===== src/rtl/serial_adder_pkg.sv =====
// Shared definitions for the serial adder: state encoding and default operand width.
package serial_adder_pkg;

    localparam int WIDTH_DEFAULT = 4;

    typedef logic [1:0] state_t;

    localparam state_t ST_IDLE  = 2'b00;
    localparam state_t ST_LOAD  = 2'b01;
    localparam state_t ST_SHIFT = 2'b10;
    localparam state_t ST_DONE  = 2'b11;

endpackage


===== src/rtl/serial_add_ctrl_sipo.sv =====
// Right-shift capture register for sum bits arriving LSB-first.
// o_data_nxt is the value the register takes on the next enabled edge.
module sipo
    import serial_adder_pkg::*;
#(
    parameter int WIDTH = WIDTH_DEFAULT
) (
    input  logic             i_clk,
    input  logic             i_rst_n,
    input  logic             i_en,
    input  logic             i_din,
    output logic [WIDTH-1:0] o_data_nxt
);

    logic [WIDTH-1:0] r_data;

    assign o_data_nxt = {i_din, r_data[WIDTH-1:1]};

    always_ff @(posedge i_clk or negedge i_rst_n) begin
        if (!i_rst_n) begin
            r_data <= '0;
        end else if (i_en) begin
            r_data <= o_data_nxt;
        end
    end

endmodule


===== src/rtl/serial_add_ctrl.sv =====
// Sequencer for the serial adder: loads both PISOs, shifts WIDTH bits LSB-first,
// tracks the carry and publishes {carry, sum} with a one-cycle done pulse.
//
// state    | meaning
// ST_IDLE  | waiting for start, all controls low
// ST_LOAD  | PISOs parallel-load, carry and bit counter cleared
// ST_SHIFT | one operand bit per cycle, WIDTH cycles
// ST_DONE  | result valid, done pulse
module serial_add_ctrl
    import serial_adder_pkg::*;
#(
    parameter int WIDTH = WIDTH_DEFAULT
) (
    input  logic           i_clk,
    input  logic           i_rst_n,
    input  logic           i_start,
    input  logic           i_sum_bit,
    input  logic           i_cout_bit,
    output logic           o_op_load,
    output logic           o_op_shift,
    output logic           o_carry_q,
    output logic           o_busy,
    output logic           o_done,
    output logic [WIDTH:0] o_sum_out
);

    localparam int CNT_W = $clog2(WIDTH);

    state_t           r_state;
    state_t           w_state_nxt;
    logic [CNT_W-1:0] r_bit_cnt;
    logic             r_carry_q;
    logic [WIDTH:0]   r_sum_out;
    logic [WIDTH-1:0] w_sipo_nxt;
    logic             w_last;

    assign w_last = (r_bit_cnt == CNT_W'(WIDTH - 1));

    always_comb begin
        w_state_nxt = r_state;
        case (r_state)
            ST_IDLE:  if (i_start) w_state_nxt = ST_LOAD;
            ST_LOAD:  w_state_nxt = ST_SHIFT;
            ST_SHIFT: if (w_last) w_state_nxt = ST_DONE;
            default:  w_state_nxt = ST_IDLE;
        endcase
    end

    always_ff @(posedge i_clk or negedge i_rst_n) begin
        if (!i_rst_n) begin
            r_state   <= ST_IDLE;
            r_bit_cnt <= '0;
            r_carry_q <= 1'b0;
            r_sum_out <= '0;
        end else begin
            r_state <= w_state_nxt;
            if (r_state == ST_LOAD) begin
                r_carry_q <= 1'b0;
                r_bit_cnt <= '0;
            end else if (r_state == ST_SHIFT) begin
                r_carry_q <= i_cout_bit;
                r_bit_cnt <= r_bit_cnt + 1'b1;
                // Final bit goes straight from the adder into the result, bypassing the SIPO.
                if (w_last) begin
                    r_sum_out <= {i_cout_bit, w_sipo_nxt};
                end
            end
        end
    end

    sipo #(
        .WIDTH (WIDTH)
    ) u_sipo (
        .i_clk      (i_clk),
        .i_rst_n    (i_rst_n),
        .i_en       (r_state == ST_SHIFT),
        .i_din      (i_sum_bit),
        .o_data_nxt (w_sipo_nxt)
    );

    assign o_op_load  = (r_state == ST_LOAD);
    assign o_op_shift = (r_state == ST_LOAD) || (r_state == ST_SHIFT);
    assign o_busy     = (r_state != ST_IDLE);
    assign o_done     = (r_state == ST_DONE);
    assign o_carry_q  = r_carry_q;
    assign o_sum_out  = r_sum_out;

endmodule


===== config.mk =====
export PLATFORM = asap7
export DESIGN_NAME = serial_add_ctrl
export DESIGN_NICKNAME = d
export VERILOG_FILES = /design/src/rtl/serial_adder_pkg.sv /design/src/rtl/serial_add_ctrl_sipo.sv /design/src/rtl/serial_add_ctrl.sv
export SDC_FILE = /design/constraint.sdc
export NUM_CORES = 1
export LEC_CHECK = 0
export BUFFER_PORTS_ARGS = -buffer_cell BUFx4_ASAP7_75t_R
export CORE_UTILIZATION = 37
export CORNER = BC
export DETAILED_ROUTE_END_ITERATION = 12
export GPL_ROUTABILITY_DRIVEN = 0
export PLACE_DENSITY = 0.59
export SYNTH_ARGS = -nofsm -noshare
export SYNTH_HDL_FRONTEND = slang
export SYNTH_SLANG_ARGS = --single-unit

===== constraint.sdc =====
# times in ps, capacitances in fF
create_clock -name i_clk -period 180 [get_ports i_clk]
set_clock_uncertainty 5 [all_clocks]
set_input_delay 45 -clock i_clk [delete_from_list [all_inputs] [get_ports i_clk]]
set_output_delay 45 -clock i_clk [all_outputs]
set_load 1 [all_outputs]

===== asap7_excerpts/config.mk =====
# From asap7/config.mk (excerpt)
# A value set with ?= is a default, which the design's own settings replace.
export DONT_USE_CELLS          = *x1p*_ASAP7* *xp*_ASAP7*
export DONT_USE_CELLS          += SDF* ICG*
export MIN_ROUTING_LAYER       ?= M2
export MIN_CLK_ROUTING_LAYER   ?= M4
export MAX_ROUTING_LAYER       ?= M7

===== asap7_excerpts/tech.lef =====
# From asap7/lef/asap7_tech_1x_201209.lef (excerpt)
LAYER M1
  TYPE ROUTING ;
  DIRECTION VERTICAL ;
  PITCH 0.036 ;
  WIDTH 0.018 ;
END M1
LAYER M2
  TYPE ROUTING ;
  DIRECTION HORIZONTAL ;
  WIDTH 0.018 ;
  PITCH 0.045 0.036 ;
END M2
LAYER M3
  TYPE ROUTING ;
  DIRECTION VERTICAL ;
  PITCH 0.036 ;
  WIDTH 0.018 ;
END M3
LAYER M4
  TYPE ROUTING ;
  DIRECTION HORIZONTAL ;
  PITCH 0.048 ;
  WIDTH 0.024 ;
END M4
LAYER M5
  TYPE ROUTING ;
  DIRECTION VERTICAL ;
  PITCH 0.048 ;
  WIDTH 0.024 ;
END M5
LAYER M6
  TYPE ROUTING ;
  DIRECTION HORIZONTAL ;
  PITCH 0.064 ;
  WIDTH 0.032 ;
END M6
LAYER M7
  TYPE ROUTING ;
  DIRECTION VERTICAL ;
  PITCH 0.064 ;
  WIDTH 0.032 ;
  TYPE ROUTING ;
  DIRECTION VERTICAL ;
END M7
# From asap7/lef/asap7sc7p5t_28_R_1x_220121a.lef (excerpt)
SITE asap7sc7p5t
  CLASS CORE ;
  SIZE 0.054 BY 0.270 ;
END asap7sc7p5t

===== asap7_excerpts/setRC.tcl =====
# From asap7/setRC.tcl (excerpt)
# Resistance in kohm and capacitance in fF, per um of wire. Final timing uses extracted values instead.
set_layer_rc -layer M2 -resistance 4.62311E-02 -capacitance 1.84542E-01
set_layer_rc -layer M3 -resistance 3.63251E-02 -capacitance 1.53955E-01
set_layer_rc -layer M4 -resistance 2.03083E-02 -capacitance 1.89434E-01
set_layer_rc -layer M5 -resistance 1.93005E-02 -capacitance 1.71593E-01
set_layer_rc -layer M6 -resistance 1.18619E-02 -capacitance 1.76146E-01
set_layer_rc -layer M7 -resistance 1.25311E-02 -capacitance 1.47030E-01
set_wire_rc -signal -resistance 3.23151E-02 -capacitance 1.73323E-01
set_wire_rc -clock -resistance 5.13971E-02 -capacitance 1.44549E-01

===== asap7_excerpts/cells.lib =====
/* An excerpt, not the whole library; the values are those that the flow read. Cells: for some kinds
   of gate, the type with the most instances after synthesis of run 1. It also covers part of the
   worst setup path after layout of run 1. Some of that path's arcs have their delay table, with
   only the index points near the path's slews and loads. The other tables are samples, cut to their
   first index points. Units and nominal conditions, the same in each file, are given once.
   Everything else is left out. */
/* asap7/lib/NLDM/asap7sc7p5t_AO_RVT_FF_nldm_211120.lib.gz */
library (asap7sc7p5t_AO_RVT_FF_nldm_211120) {
  delay_model : table_lookup;
  capacitive_load_unit (1,ff);
  leakage_power_unit : "1pW";
  time_unit : "1ps";
  voltage_unit : "1V";
  nom_temperature : 0;
  nom_voltage : 0.77;
  operating_conditions (PVT_0P77V_0C) {
    process : 1;
    temperature : 0;
    voltage : 0.77;
  }
  cell (AOI21x1_ASAP7_75t_R) {
    area : 0.11664;
    leakage_power () {
      value : 80.7926;
    }
    pin (Y) {
      direction : output;
      function : "(!A1 * !B) + (!A2 * !B)";
    }
    pin (A1) {
      direction : input;
      capacitance : 1.23979;
      rise_capacitance : 1.22328;
      fall_capacitance : 1.23979;
    }
    pin (A2) {
      direction : input;
      capacitance : 1.08977;
      rise_capacitance : 1.08884;
      fall_capacitance : 1.08977;
    }
    pin (B) {
      direction : input;
      capacitance : 1.24162;
      rise_capacitance : 1.24162;
      fall_capacitance : 1.23913;
    }
  }
}
/* asap7/lib/NLDM/asap7sc7p5t_INVBUF_RVT_FF_nldm_220122.lib.gz */
library (asap7sc7p5t_INVBUF_RVT_FF_nldm_211120) {
  lu_table_template (delay_template_7x7_x1) {
    variable_1 : input_net_transition;
    variable_2 : total_output_net_capacitance;
  }
  cell (BUFx6f_ASAP7_75t_R) {
    area : 0.1458;
    pin (Y) {
      direction : output;
      function : "A";
      timing () {
        related_pin : "A";
        timing_sense : positive_unate;
        timing_type : combinational;
        cell_rise (delay_template_7x7_x1) {
          index_1 ("5, 10, 20");
          index_2 ("2.88, 5.76");
          values ( \
            "11.1796, 12.8783", \
            "12.7552, 14.4453", \
            "15.2904, 17.0001" \
          );
        }
      }
    }
    pin (A) {
      direction : input;
      capacitance : 1.33316;
      rise_capacitance : 1.33316;
      fall_capacitance : 1.32962;
    }
  }
  cell (INVx1_ASAP7_75t_R) {
    area : 0.04374;
    leakage_power () {
      value : 32.6162;
    }
    pin (Y) {
      direction : output;
      function : "!A";
    }
    pin (A) {
      direction : input;
      capacitance : 0.683716;
      rise_capacitance : 0.683678;
      fall_capacitance : 0.683716;
    }
  }
  cell (INVx4_ASAP7_75t_R) {
    area : 0.08748;
    pin (Y) {
      direction : output;
      function : "!A";
      timing () {
        related_pin : "A";
        timing_sense : negative_unate;
        timing_type : combinational;
        cell_rise (delay_template_7x7_x1) {
          index_1 ("5, 10");
          index_2 ("2.88, 5.76");
          values ( \
            "4.96715, 6.92982", \
            "6.37304, 8.66203" \
          );
        }
      }
    }
    pin (A) {
      direction : input;
      capacitance : 2.5933;
      rise_capacitance : 2.5933;
      fall_capacitance : 2.58961;
    }
  }
}
/* asap7/lib/NLDM/asap7sc7p5t_SIMPLE_RVT_FF_nldm_211120.lib.gz */
library (asap7sc7p5t_SIMPLE_RVT_FF_nldm_250407) {
  lu_table_template (delay_template_7x7) {
    variable_1 : input_net_transition;
    variable_2 : total_output_net_capacitance;
  }
  cell (AND2x4_ASAP7_75t_R) {
    area : 0.1458;
    pin (Y) {
      direction : output;
      function : "(A * B)";
      timing () {
        related_pin : "B";
        timing_sense : positive_unate;
        timing_type : combinational;
        cell_rise (delay_template_7x7) {
          index_1 ("5, 10");
          index_2 ("2.88, 5.76");
          values ( \
            "14.0492, 16.5452", \
            "15.5063, 17.9984" \
          );
        }
      }
    }
    pin (A) {
      direction : input;
      capacitance : 1.12829;
      rise_capacitance : 1.12829;
      fall_capacitance : 1.10568;
    }
    pin (B) {
      direction : input;
      capacitance : 1.0873;
      rise_capacitance : 1.08537;
      fall_capacitance : 1.0873;
    }
  }
  cell (AND4x1_ASAP7_75t_R) {
    area : 0.10206;
    cell_leakage_power : 60.849;
    leakage_power () {
      value : 60.849;
    }
    pin (Y) {
      direction : output;
      function : "(A * B * C * D)";
    }
    pin (A) {
      direction : input;
      capacitance : 0.65759;
      rise_capacitance : 0.656388;
      fall_capacitance : 0.65759;
    }
    pin (B) {
      direction : input;
      capacitance : 0.613859;
      rise_capacitance : 0.613859;
      fall_capacitance : 0.603316;
    }
    pin (C) {
      direction : input;
      capacitance : 0.612111;
      rise_capacitance : 0.612111;
      fall_capacitance : 0.600632;
    }
    pin (D) {
      direction : input;
      capacitance : 0.630056;
      rise_capacitance : 0.630056;
      fall_capacitance : 0.617848;
    }
  }
  cell (XOR2x2_ASAP7_75t_R) {
    area : 0.16038;
    cell_leakage_power : 157.72;
    leakage_power () {
      value : 157.72;
    }
    pin (Y) {
      direction : output;
      function : "(A * !B) + (!A * B)";
    }
    pin (A) {
      direction : input;
      capacitance : 0.995826;
      rise_capacitance : 0.918719;
      fall_capacitance : 0.995826;
    }
    pin (B) {
      direction : input;
      capacitance : 1.08174;
      rise_capacitance : 1.08174;
      fall_capacitance : 1.0752;
    }
  }
}
/* asap7/lib/NLDM/asap7sc7p5t_SEQ_RVT_FF_nldm_220123.lib */
library (asap7sc7p5t_SEQ_RVT_FF_nldm_220123) {
  lu_table_template (delay_template_7x7) {
    variable_1 : input_net_transition;
    variable_2 : total_output_net_capacitance;
  }
  power_lut_template (passive_power_template_7x1) {
    variable_1 : input_transition_time;
  }
  cell (DFFASRHQNx1_ASAP7_75t_R) {
    area : 0.37908;
    leakage_power () {
      value : 190.671;
    }
    pin (QN) {
      direction : output;
      function : "IQN";
      timing () {
        related_pin : "CLK";
        timing_sense : non_unate;
        timing_type : rising_edge;
        cell_fall (delay_template_7x7) {
          index_1 ("10, 20");
          index_2 ("2.88, 5.76, 11.52");
          values ( \
            "48.2945, 57.9249, 73.4601", \
            "51.0991, 60.73, 76.2625" \
          );
        }
      }
    }
    pin (CLK) {
      direction : input;
      capacitance : 0.503152;
      rise_capacitance : 0.503152;
      fall_capacitance : 0.502958;
      internal_power () {
        when : "(!D * !RESETN * !SETN * !QN)";
        rise_power (passive_power_template_7x1) {
          index_1 ("5, 10, 20");
          values ( \
            "0.3345, 0.32966, 0.324972" \
          );
        }
      }
    }
    pin (D) {
      direction : input;
      capacitance : 0.623429;
      rise_capacitance : 0.623429;
      fall_capacitance : 0.620511;
    }
    pin (RESETN) {
      direction : input;
      capacitance : 0.802909;
      rise_capacitance : 0.802909;
      fall_capacitance : 0.800303;
    }
    pin (SETN) {
      direction : input;
      capacitance : 1.16446;
      rise_capacitance : 1.16211;
      fall_capacitance : 1.16446;
    }
    ff (IQN,IQNN) {
      clear : "!SETN";
      clocked_on : "CLK";
      next_state : "!D";
      preset : "!RESETN";
    }
  }
}

== Cells and area after synthesis of run 1, for the excerpt's cell types ==
{| class="wikitable"
|+ Cells by type
! library cell !! count !! area (µm²)
|-
| DFFASRHQNx1 || 13 || 4.928
|-
| INVx1 || 11 || 0.481
|-
| AND4x1 || 6 || 0.612
|-
| AOI21x1 || 5 || 0.583
|-
| XOR2x2 || 2 || 0.321
|-
| BUFx6f || 2 || 0.292
|-
| INVx4 || 1 || 0.087
|-
| other types (14) || 23 || 2.216
|-
| total || 63 || 9.521
|}

== Slew, load and delay along the final worst setup path of run 1 ==
With extracted wires. A load is pins plus wire; the timer also models wire resistance, so a delay can differ from the table's value at that load.

* Kind: flip-flop to output port
* Clock arrival at the launching flip-flop: 30.5 ps

{| class="wikitable"
|+ Arcs
! library cell !! timing arc !! transitions !! input wire delay (ps) !! slew at the input (ps) !! fanout !! load capacitance (fF) !! cell delay (ps) !! output arrival (ps)
|-
| DFFASRHQNx1 || CLK->QN || rise->fall || 0.0 || 17.8 || 3 || 3.33 || 51.8 || 82.3
|-
| BUFx6f || A->Y || fall->fall || 0.3 || 29.9 || 2 || 3.39 || 18.8 || 101.4
|-
| INVx4 || A->Y || fall->rise || 0.3 || 7.2 || 2 || 2.31 || 5.1 || 106.8
|-
| AND2x4 || B->Y || rise->rise || 0.2 || 5.8 || 1 || 1.64 || 13.2 || 120.2
|-
| BUFx6f || A->Y || rise->rise || 0.2 || 6.4 || 1 || 1.10 || 10.6 || 131.0
|}

* Arrival: 131.1 ps
* Data required time: 130.0 ps
* Setup slack: -1.1 ps

==> results.json, run 1 <==
{
  "cts_sinks": 13,
  "r2r_start": "r_state[1]$_DFFE_PN0P_",
  "status": "complete, but fails checks",
  "firstDrtPassIters": 2,
  "ys_ff_latch": 13,
  "portBuffers": 14,
  "grt_max_degree": 14,
  "start_kind": "register",
  "ctsRootBufferMaster": "BUFx2",
  "clock_latency_ps": 30,
  "max-vdd-ir-drop_mv": 12.8,
  "drive_gt1_share_pct": 37.4,
  "die_area_um2": 50.0,
  "r2r-end": "u_sipo.r_data[3]$_DFFE_PN0P_",
  "dp_cells": 126,
  "synthTopCellsByCount": "13 x DFFASRHQNx1, 11 x INVx1, 6 x AND4x1, 5 x AND3x1, 5 x AOI21x1",
  "ctsHoldBuffers": 0,
  "clk_path_buf_depth": 2,
  "m2Wirelength_um": 64,
  "cp.required_ps": 130,
  "diodes": 0,
  "p_per_area_nw_per_um2": 52900,
  "row_count": 18,
  "slew_headroom_pct": 87.2,
  "cp-end-kind": "output port",
  "finalSetupViolations": 1,
  "drc": 0,
  "ios": 15,
  "nFillCells": 138,
  "maxSlewViolCount": 0,
  "crit_chain": "BUFx6f, INVx4, AND2x4, BUFx6f",
  "vias": 683,
  "synth_area_per_cell_um2": 0.151,
  "route.m4.wl_um": 11,
  "maxCapViolCount": 0,
  "async_reset_ff_share_pct": 100,
  "die_y_um": 7.07,
  "min_period_over_period_pct": 101,
  "rsz0062_at_grt": "true",
  "synth_ff_type": "DFFASRHQNx1",
  "synth-seq-area-share_pct": 51.8,
  "ant_nets": 0,
  "cts-htree-levels": 1,
  "wl_um": 170,
  "yosysWarnings": 1,
  "r2r_slack_ps": 15,
  "whs_ps": 8.90,
  "die_w_um": 7.07,
  "area_growth_pct": 41.3,
  "hp-class": "in2async",
  "wl_per_cell_um": 1.26,
  "r2r_cells": 5,
  "tightest_slew_ps": 41.0,
  "nets": 105,
  "critical_path_buf_inv_count": 3,
  "crit_start": "r_state[0]$_DFFE_PN0P_",
  "core-area_um2": 24.4,
  "synthCells": 63,
  "cp_max_fo": 3,
  "cp_slowest_stage_delay_ps": 52,
  "fin_crit_ps": 181,
  "global_route.overflow_total": 0,
  "dr_wl_m3_um": 89,
  "synth.top_cell.area_share_pct": 51.8,
  "cts_tree": "done",
  "setup_slack_ps": -1.08,
  "grt_pass1_wl_um": 284,
  "power.leakage_nw": 6.65,
  "path_clk_slew_ps": 18,
  "grt_pass1_vias": 638,
  "drt_iter0_drc": 30,
  "critPathSlowestCell": "DFFASRHQNx1",
  "crit_cells": 4,
  "ys_types": 21,
  "fin_util_pct": 55.1,
  "cts_buffers": 3,
  "failed_checks": "setup timing",
  "cp.arrival_ps": 131,
  "crit_type": "reg2out",
  "crit_top_cell": "BUFx6f",
  "fmax_ghz": 5.52,
  "post_synth_instance_area_um2": 9.52,
  "synth_top_area_cell": "DFFASRHQNx1",
  "instances_no_fill": 135,
  "synth.area.top_cells": "DFFASRHQNx1 52%, AND4x1 6.4%, AOI21x1 6.1%",
  "gr-usage-all-layers_pct": 4.59,
  "start_util_pct": 39.0,
  "crit_family": "flip-flops",
  "finalHoldViolCount": 0,
  "yosysMostFrequentCell": "DFFASRHQNx1",
  "vias_per_cell": 5.06,
  "dp_hpwl_um": 128
}
per-stage QoR:
step	power, mW	instance area, um^2	setup slack (ps)	setup TNS (ps)
4_1_cts	0.701	13.3	-0.602	-0.602
5_1_grt	0.738	13.5	-4.22	-6.06
6_report	0.712	13.5	-1.08	-1.08
3_3_place_gp	0.596	12.5	25.1	0
3_5_place_dp	0.599	12.5	24.0	0
2_1_floorplan	0.496	10.0	42.0	0
sequential cells by signal, indices dropped and copies added, names as in the netlist:
name and flops:
o_sum_out 5, u_sipo.r_data 3, r_bit_cnt 2, r_state 2
o_carry_q 1
worst max-delay path by stage:
stage | to | slack, ps
finish | o_op_load | -1
detailed placement | o_op_shift | 24
CTS | o_op_load | -0.6
global placement | o_op_shift | 25
global route | o_op_load | -4
floorplan | o_busy | 42
power by group:
part	leakage (nW)	switching [mW]	internal, mW
Combinational	4.96	0.171	0.240
Sequential	1.52	0.0461	0.189
Clock	0.174	0.0356	0.0296
Total	6.65	0.253	0.459
kinds of logic after synthesis:
group,share of synthesized area (%)
buffers and inverters,9.95
AOI/OAI and AO/OA,14.1
DFF,51.8
other,0.459
xor gates and xnor gates,5.05
and+or+nand+nor,18.7
cell usage in the layout (no fill, tap or decap):
cell type / n
OR4x2: 1
BUFx3: 8
INVx4: 1
OAI22x1: 1
TIEHIx1: 13
AND2x2: 1
NOR2x1: 2
BUFx4: 10
AOI21x1: 5
AO22x1: 1
BUFx2: 4
OR3x1: 1
AO21x1: 2
INVx1: 11
XNOR2x2: 1
BUFx6f: 3
OA21x2: 1
AO21x2: 2
DFFASRHQNx1: 13
NAND2x1: 2
XOR2x2: 2
AND3x1: 5
AND4x1: 6
AND2x4: 1
BUFx4f: 2
final cells by class:
cell class                      instances  area, um^2  share of cell area (%)
Clock buffer                            4       0.292                    2.17
Inverter                               12       0.569                    4.23
Multi-Input combinational cell         34        3.66                    27.2
Sequential cell                        13        4.93                    36.6
Tap cell                               36        1.05                    7.80
Tie cell                               13       0.569                    4.23
Timing Repair Buffer                   23        2.39                    17.8
layer usage:
metal | up-vias | track usage (%) | part of all wire [%]
M7 | - | 0 | 0
M6 | 0 | 0 | 0
M5 | 0 | 1.79 | 2.4
M4 | 8 | 2.00 | 6.5
M3 | 27 | 9.57 | 52
M2 | 383 | 9.10 | 38
M1 | 265 | - | -
repair_timing:
item | 4_1_cts | 5_1_grt
pin swaps | 1 | 1
endpoints found under the setup margin | 4 | 4
hold endpoints to repair | 0 | 0
resized for setup | 4 | 3
setup buffers | 4 | 1
No activity file was read; power rests on OpenSTA's default activity.
==> run 2, diff against run 1 <==
--- a/config.mk
+++ b/config.mk
@@ -6,11 +6,12 @@
 export NUM_CORES = 1
 export LEC_CHECK = 0
 export BUFFER_PORTS_ARGS = -buffer_cell BUFx4_ASAP7_75t_R
-export CORE_UTILIZATION = 37
+export CORE_UTILIZATION = 40
 export CORNER = BC
 export DETAILED_ROUTE_END_ITERATION = 12
 export GPL_ROUTABILITY_DRIVEN = 0
-export PLACE_DENSITY = 0.59
+export PLACE_DENSITY = 0.63
+export REMOVE_ABC_BUFFERS = 1
 export SYNTH_ARGS = -nofsm -noshare
 export SYNTH_HDL_FRONTEND = slang
 export SYNTH_SLANG_ARGS = --single-unit
==> results.json, run 2 (same netlist as run 1, synthesis figures left out) <==
{
  "status": "complete, but fails checks",
  "failed_checks": "setup timing",
  "drt_iter0_drc": 1,
  "cts-htree-levels": 1,
  "finalSetupViolations": 3,
  "fin_util_pct": 62.3,
  "start_util_pct": 43.2,
  "diodes": 0,
  "gr-usage-all-layers_pct": 4.75,
  "nFillCells": 138,
  "portBuffers": 14,
  "hp-class": "in2async",
  "finalHoldViolCount": 0,
  "r2r-end": "o_sum_out[4]$_DFFE_PN0P_",
  "slew_headroom_pct": 87.5,
  "m2Wirelength_um": 66,
  "grt_max_degree": 14,
  "wl_um": 167,
  "largest_reg_flops": 5,
  "pre_cts_ws_ps": 19.5,
  "setup_slack_ps": -4.78,
  "r2r_start": "r_state[0]$_DFFE_PN0P_",
  "cts_tree": "done",
  "ios": 15,
  "cp_max_fo": 4,
  "r2r_slack_ps": 9,
  "cp-end-kind": "output port",
  "drive_gt1_share_pct": 40.2,
  "power.leakage_nw": 6.93,
  "cp.arrival_ps": 135,
  "drc": 0,
  "core-area_um2": 22.1,
  "maxCapViolCount": 0,
  "r2r_cells": 6,
  "max-vdd-ir-drop_mv": 12.7,
  "final_cell_mix": "13 x DFFASRHQNx1, 13 x TIEHIx1, 11 x INVx1, 11 x BUFx3, 10 x BUFx4",
  "cp.required_ps": 130,
  "die_w_um": 6.88,
  "global_route.overflow_total": 0,
  "ctsRootBufferMaster": "BUFx2",
  "maxSlewViolCount": 0,
  "dr_wl_m3_um": 79,
  "grt_pass1_vias": 669,
  "fin_crit_ps": 185,
  "clock_latency_ps": 31,
  "min_period_over_period_pct": 103,
  "cts_buffers": 3,
  "wl_per_cell_um": 1.23,
  "row_count": 17,
  "crit_type": "reg2out",
  "cts_sinks": 13,
  "nets": 108,
  "vias_per_cell": 4.99,
  "fmax_ghz": 5.41,
  "ctsHoldBuffers": 0,
  "die_area_um2": 47.3,
  "die_y_um": 6.88,
  "vias": 678,
  "route.m4.wl_um": 16,
  "tightest_slew_ps": 39.9,
  "clk_path_buf_depth": 2,
  "grt_pass1_wl_um": 293,
  "ant_nets": 0,
  "rsz0062_at_grt": "true",
  "start_kind": "register",
  "p_per_area_nw_per_um2": 53900,
  "area_growth_pct": 44.4,
  "firstDrtPassIters": 2,
  "dp_hpwl_um": 127,
  "top_layer": "M5",
  "path_clk_slew_ps": 19
}
[run 2: where the power goes]
group	internal (mW)	switching [mW]
combinational	0.263	0.179
clock	0.0296	0.0355
sequential	0.189	0.0452
[run 2: worst max-delay path: stages (launching register included)]
cell and delay [ps]:
DFFASRHQNx1 53, BUFx3 21, INVx4 5, AND2x4 13, BUFx6f 10
[run 2: cell type report]
type | count | area, um^2 | area share (%)
inverters | 12 | 0.569 | 4.14
multi-input cells | 34 | 3.72 | 27.0
tie cells | 13 | 0.569 | 4.14
well taps | 34 | 0.991 | 7.21
clock buffers | 4 | 0.292 | 2.12
repair buffers | 26 | 2.68 | 19.5
flip-flops and latches | 13 | 4.93 | 35.8
[run 2: through the flow]
stage | std cells | instance area [um^2] | power [mW] | hold slack [ps] | setup TNS, ps
after global placement | 125 | 12.5 | 0.600 | 34.1 | 0
after floorplan | 72 | 9.67 | 0.471 | 23.1 | 0
after global routing | 136 | 13.7 | 0.769 | 8.30 | -22.8
after CTS | 133 | 13.3 | 0.713 | 8.51 | -21.6
final | 136 | 13.7 | 0.742 | 7.64 | -9.76
after detailed placement | 125 | 12.5 | 0.605 | 34.6 | 0
[run 2: layer usage]
layer | global-route usage [%] | up-vias
M7 | 0 | -
M6 | 0 | 0
M5 | 1.58 | 0
M4 | 2.49 | 9
M3 | 9.10 | 39
M2 | 10.1 | 359
M1 | - | 271
[run 2: how the worst max path moves through the flow]
stage,start,end,slack [ps]
CTS,r_state[0]$_DFFE_PN0P_,o_busy,-9
global placement,r_state[0]$_DFFE_PN0P_,o_op_shift,22
finish,r_state[0]$_DFFE_PN0P_,o_op_load,-5
detailed placement,r_state[0]$_DFFE_PN0P_,o_op_shift,20
floorplan,r_state[0]$_DFFE_PN0P_,o_op_shift,2
global route,r_state[0]$_DFFE_PN0P_,o_op_load,-8
[run 2: what timing repair did]
| action | CTS | global route |
|---|---|---|
| hold endpoints to repair | 0 | 0 |
| pin swaps | 3 | 1 |
| cloned | 0 | 0 |
| setup endpoints to repair | 4 | 4 |
| setup buffers | 4 | 3 |
| gates resized for setup | 6 | 5 |
==> run 3, diff against run 2 <==
--- a/config.mk
+++ b/config.mk
@@ -10,8 +10,10 @@
 export CORNER = BC
 export DETAILED_ROUTE_END_ITERATION = 12
 export GPL_ROUTABILITY_DRIVEN = 0
-export PLACE_DENSITY = 0.63
+export PLACE_DENSITY = 0.62
 export REMOVE_ABC_BUFFERS = 1
 export SYNTH_ARGS = -nofsm -noshare
 export SYNTH_HDL_FRONTEND = slang
+export SYNTH_HIERARCHICAL = 1
+export SYNTH_MINIMUM_KEEP_SIZE = 0
 export SYNTH_SLANG_ARGS = --single-unit
==> results.json, run 3 <==
{
  "cp.arrival_ps": 129,
  "ctsRootBufferMaster": "BUFx2",
  "multi_input_area_um2": 3.88,
  "rsz0062_at_grt": "true",
  "comb_power_share_pct": 61.0,
  "whs_ps": 7.90,
  "wl_um": 163,
  "power_switching_uw": 263,
  "swShare_pct": 33.7,
  "dp_hpwl_um": 115,
  "diodes": 0,
  "cp-end-kind": "output port",
  "wl_per_cell_um": 1.12,
  "grt_pass1_vias": 690,
  "start_kind": "register",
  "area_growth_pct": 44.0,
  "die_area_um2": 48.5,
  "p_seq_share_pct": 30.6,
  "synthCells": 70,
  "power.leakage_nw": 7.22,
  "maxSlewViolCount": 0,
  "yosysWarnings": 33,
  "cp_max_fo": 4,
  "crit_type": "reg2out",
  "drive_gt1_share_pct": 48.6,
  "post_synth_instance_area_um2": 9.87,
  "start_util_pct": 41.3,
  "ios": 15,
  "drc": 0,
  "synth-seq-area-share_pct": 49.9,
  "largest_reg_flops": 5,
  "p_per_area_nw_per_um2": 55000,
  "hp-class": "in2async",
  "portBuffers": 14,
  "firstDrtPassIters": 2,
  "design_area_um2": 14.2,
  "yosysMostFrequentCell": "DFFASRHQNx1",
  "tightest_slew_ps": 47.4,
  "cts-htree-levels": 1,
  "p_int_uw": 519,
  "path_clk_slew_ps": 17,
  "setup_tns_ps": 0,
  "finalHoldViolCount": 0,
  "synth.top_cell.area_share_pct": 49.9,
  "die_w_um": 6.97,
  "place_area_um2": 12.9,
  "drt_iter0_drc": 13,
  "slew_headroom_pct": 85.2,
  "die_y_um": 6.97,
  "cts_tree": "done",
  "vias_per_cell": 4.85,
  "ctsHoldBuffers": 0,
  "ys_ff_latch": 13,
  "core-area_um2": 23.9,
  "max-vdd-ir-drop_mv": 17.4,
  "instances_no_fill": 145,
  "async_reset_ff_share_pct": 100,
  "cts_buffers": 3,
  "final_cell_mix": "13 x DFFASRHQNx1, 13 x TIEHIx1, 13 x BUFx3",
  "cts_sinks": 13,
  "nets": 115,
  "ant_nets": 0,
  "synth_top_area_cell": "DFFASRHQNx1",
  "status": "completed",
  "min_period_over_period_pct": 99.4,
  "synth.area.top_cells": "DFFASRHQNx1 50%, AND4x1 6.2%, AO21x2 6.2%",
  "grt_max_degree": 14,
  "synth_ff_type": "DFFASRHQNx1",
  "fin_crit_ps": 179,
  "nFillCells": 143,
  "dp_cells": 132,
  "maxCapViolCount": 0,
  "grt_pass1_wl_um": 285,
  "synthTopCellsByCount": "13 x DFFASRHQNx1, 12 x INVx1, 6 x AND4x1, 6 x AO21x2",
  "fmax_ghz": 5.59,
  "clk_path_buf_depth": 2,
  "row_count": 18,
  "synth_area_per_cell_um2": 0.141,
  "cp.required_ps": 130,
  "global_route.overflow_total": 0,
  "ys_types": 21,
  "clockPowerShare_pct": 8.3,
  "clock_latency_ps": 31,
  "gr-usage-all-layers_pct": 4.54,
  "finalSetupViolations": 0,
  "seq_area_um2": 4.93,
  "vias": 703
}
==> run 3: metrics by stage <==
stage	setup slack, ps	power (mW)	util [%]
final	1.06	0.782	59.5
after global routing	-2.90	0.811	59.5
after CTS	-1.84	0.753	58.2
after detailed placement	17.4	0.631	53.9
after global placement	18.5	0.630	53.9
after floorplan	7.41	0.493	-
==> run 3: final timing paths <==
path	start	to	slack, ps	cells after the start
min in group i_clk	i_start	r_state[0]$_DFFE_PN0P_	27	3
min	i_rst_n	o_carry_q$_DFFE_PN0P_	8	1
max	r_state[0]$_DFFE_PN0P_	o_op_shift	1	2
max in group asynchronous	i_rst_n	r_state[0]$_DFFE_PN0P_	150	1
max reg2reg	r_state[0]$_DFFE_PN0P_	o_sum_out[1]$_DFFE_PN0P_	8	6
min reg2reg	u_sipo/r_data[1]$_DFFE_PN0P_	u_sipo/r_data[1]$_DFFE_PN0P_	45	2
==> run 3: per-layer routing <==
layer / track usage (%) / up-vias / wire [um]
M7: 0 / - / 0
M4: 0.850 / 14 / 7
M6: 0 / 0 / 0
M3: 8.67 / 29 / 80
M5: 3.13 / 0 / 9
M2: 9.73 / 374 / 65
M1: - / 286 / -
==> run 3: layout make-up <==
cell class              instances  share of cell area [%]
multi-input cells              37                    27.3
tie cells                      13                    4.00
clock buffers                   4                    2.05
inverters                      14                    4.51
well taps                      36                    7.38
flip-flops and latches         13                    34.7
repair buffers                 28                    20.1
==> run 3: critical path: stages (launching register included) <==
cell and delay (ps):
DFFASRHQNx1 54, XOR2x2 32, BUFx6f 12
==> run 3: timing repair <==
item,CTS,global route
endpoints found under the hold margin,0,0
pin swaps,1,3
setup buffers,7,2
resized for setup,3,5
endpoints found under the setup margin,4,4
==> run 3: logic make-up (layout without fill, tap and decap cells) <==
| kind of cell | count (synthesis) | in the layout | share of synthesized area (%) |
|---|---|---|---|
| DFF | 13 | 13 | 49.9 |
| AOI/OAI and AO/OA | 13 | 13 | 14.6 |
| and+or+nand+nor | 22 | 22 | 20.8 |
| other | 2 | 13 | 0.886 |
| buffers and inverters | 18 | 46 | 10.5 |
| xor gates and xnor gates | 2 | 2 | 3.25 |
==> run 3: power by group through the flow <==
| stage | sequential [mW] | clock (mW) | combinational [mW] |
|---|---|---|---|
| after floorplan | 0.260 | 0 | 0.233 |
| after global placement | 0.251 | 0 | 0.378 |
| after detailed placement | 0.253 | 0 | 0.378 |
| after CTS | 0.239 | 0.0660 | 0.447 |
| after global routing | 0.243 | 0.0684 | 0.499 |
| final | 0.240 | 0.0653 | 0.477 |
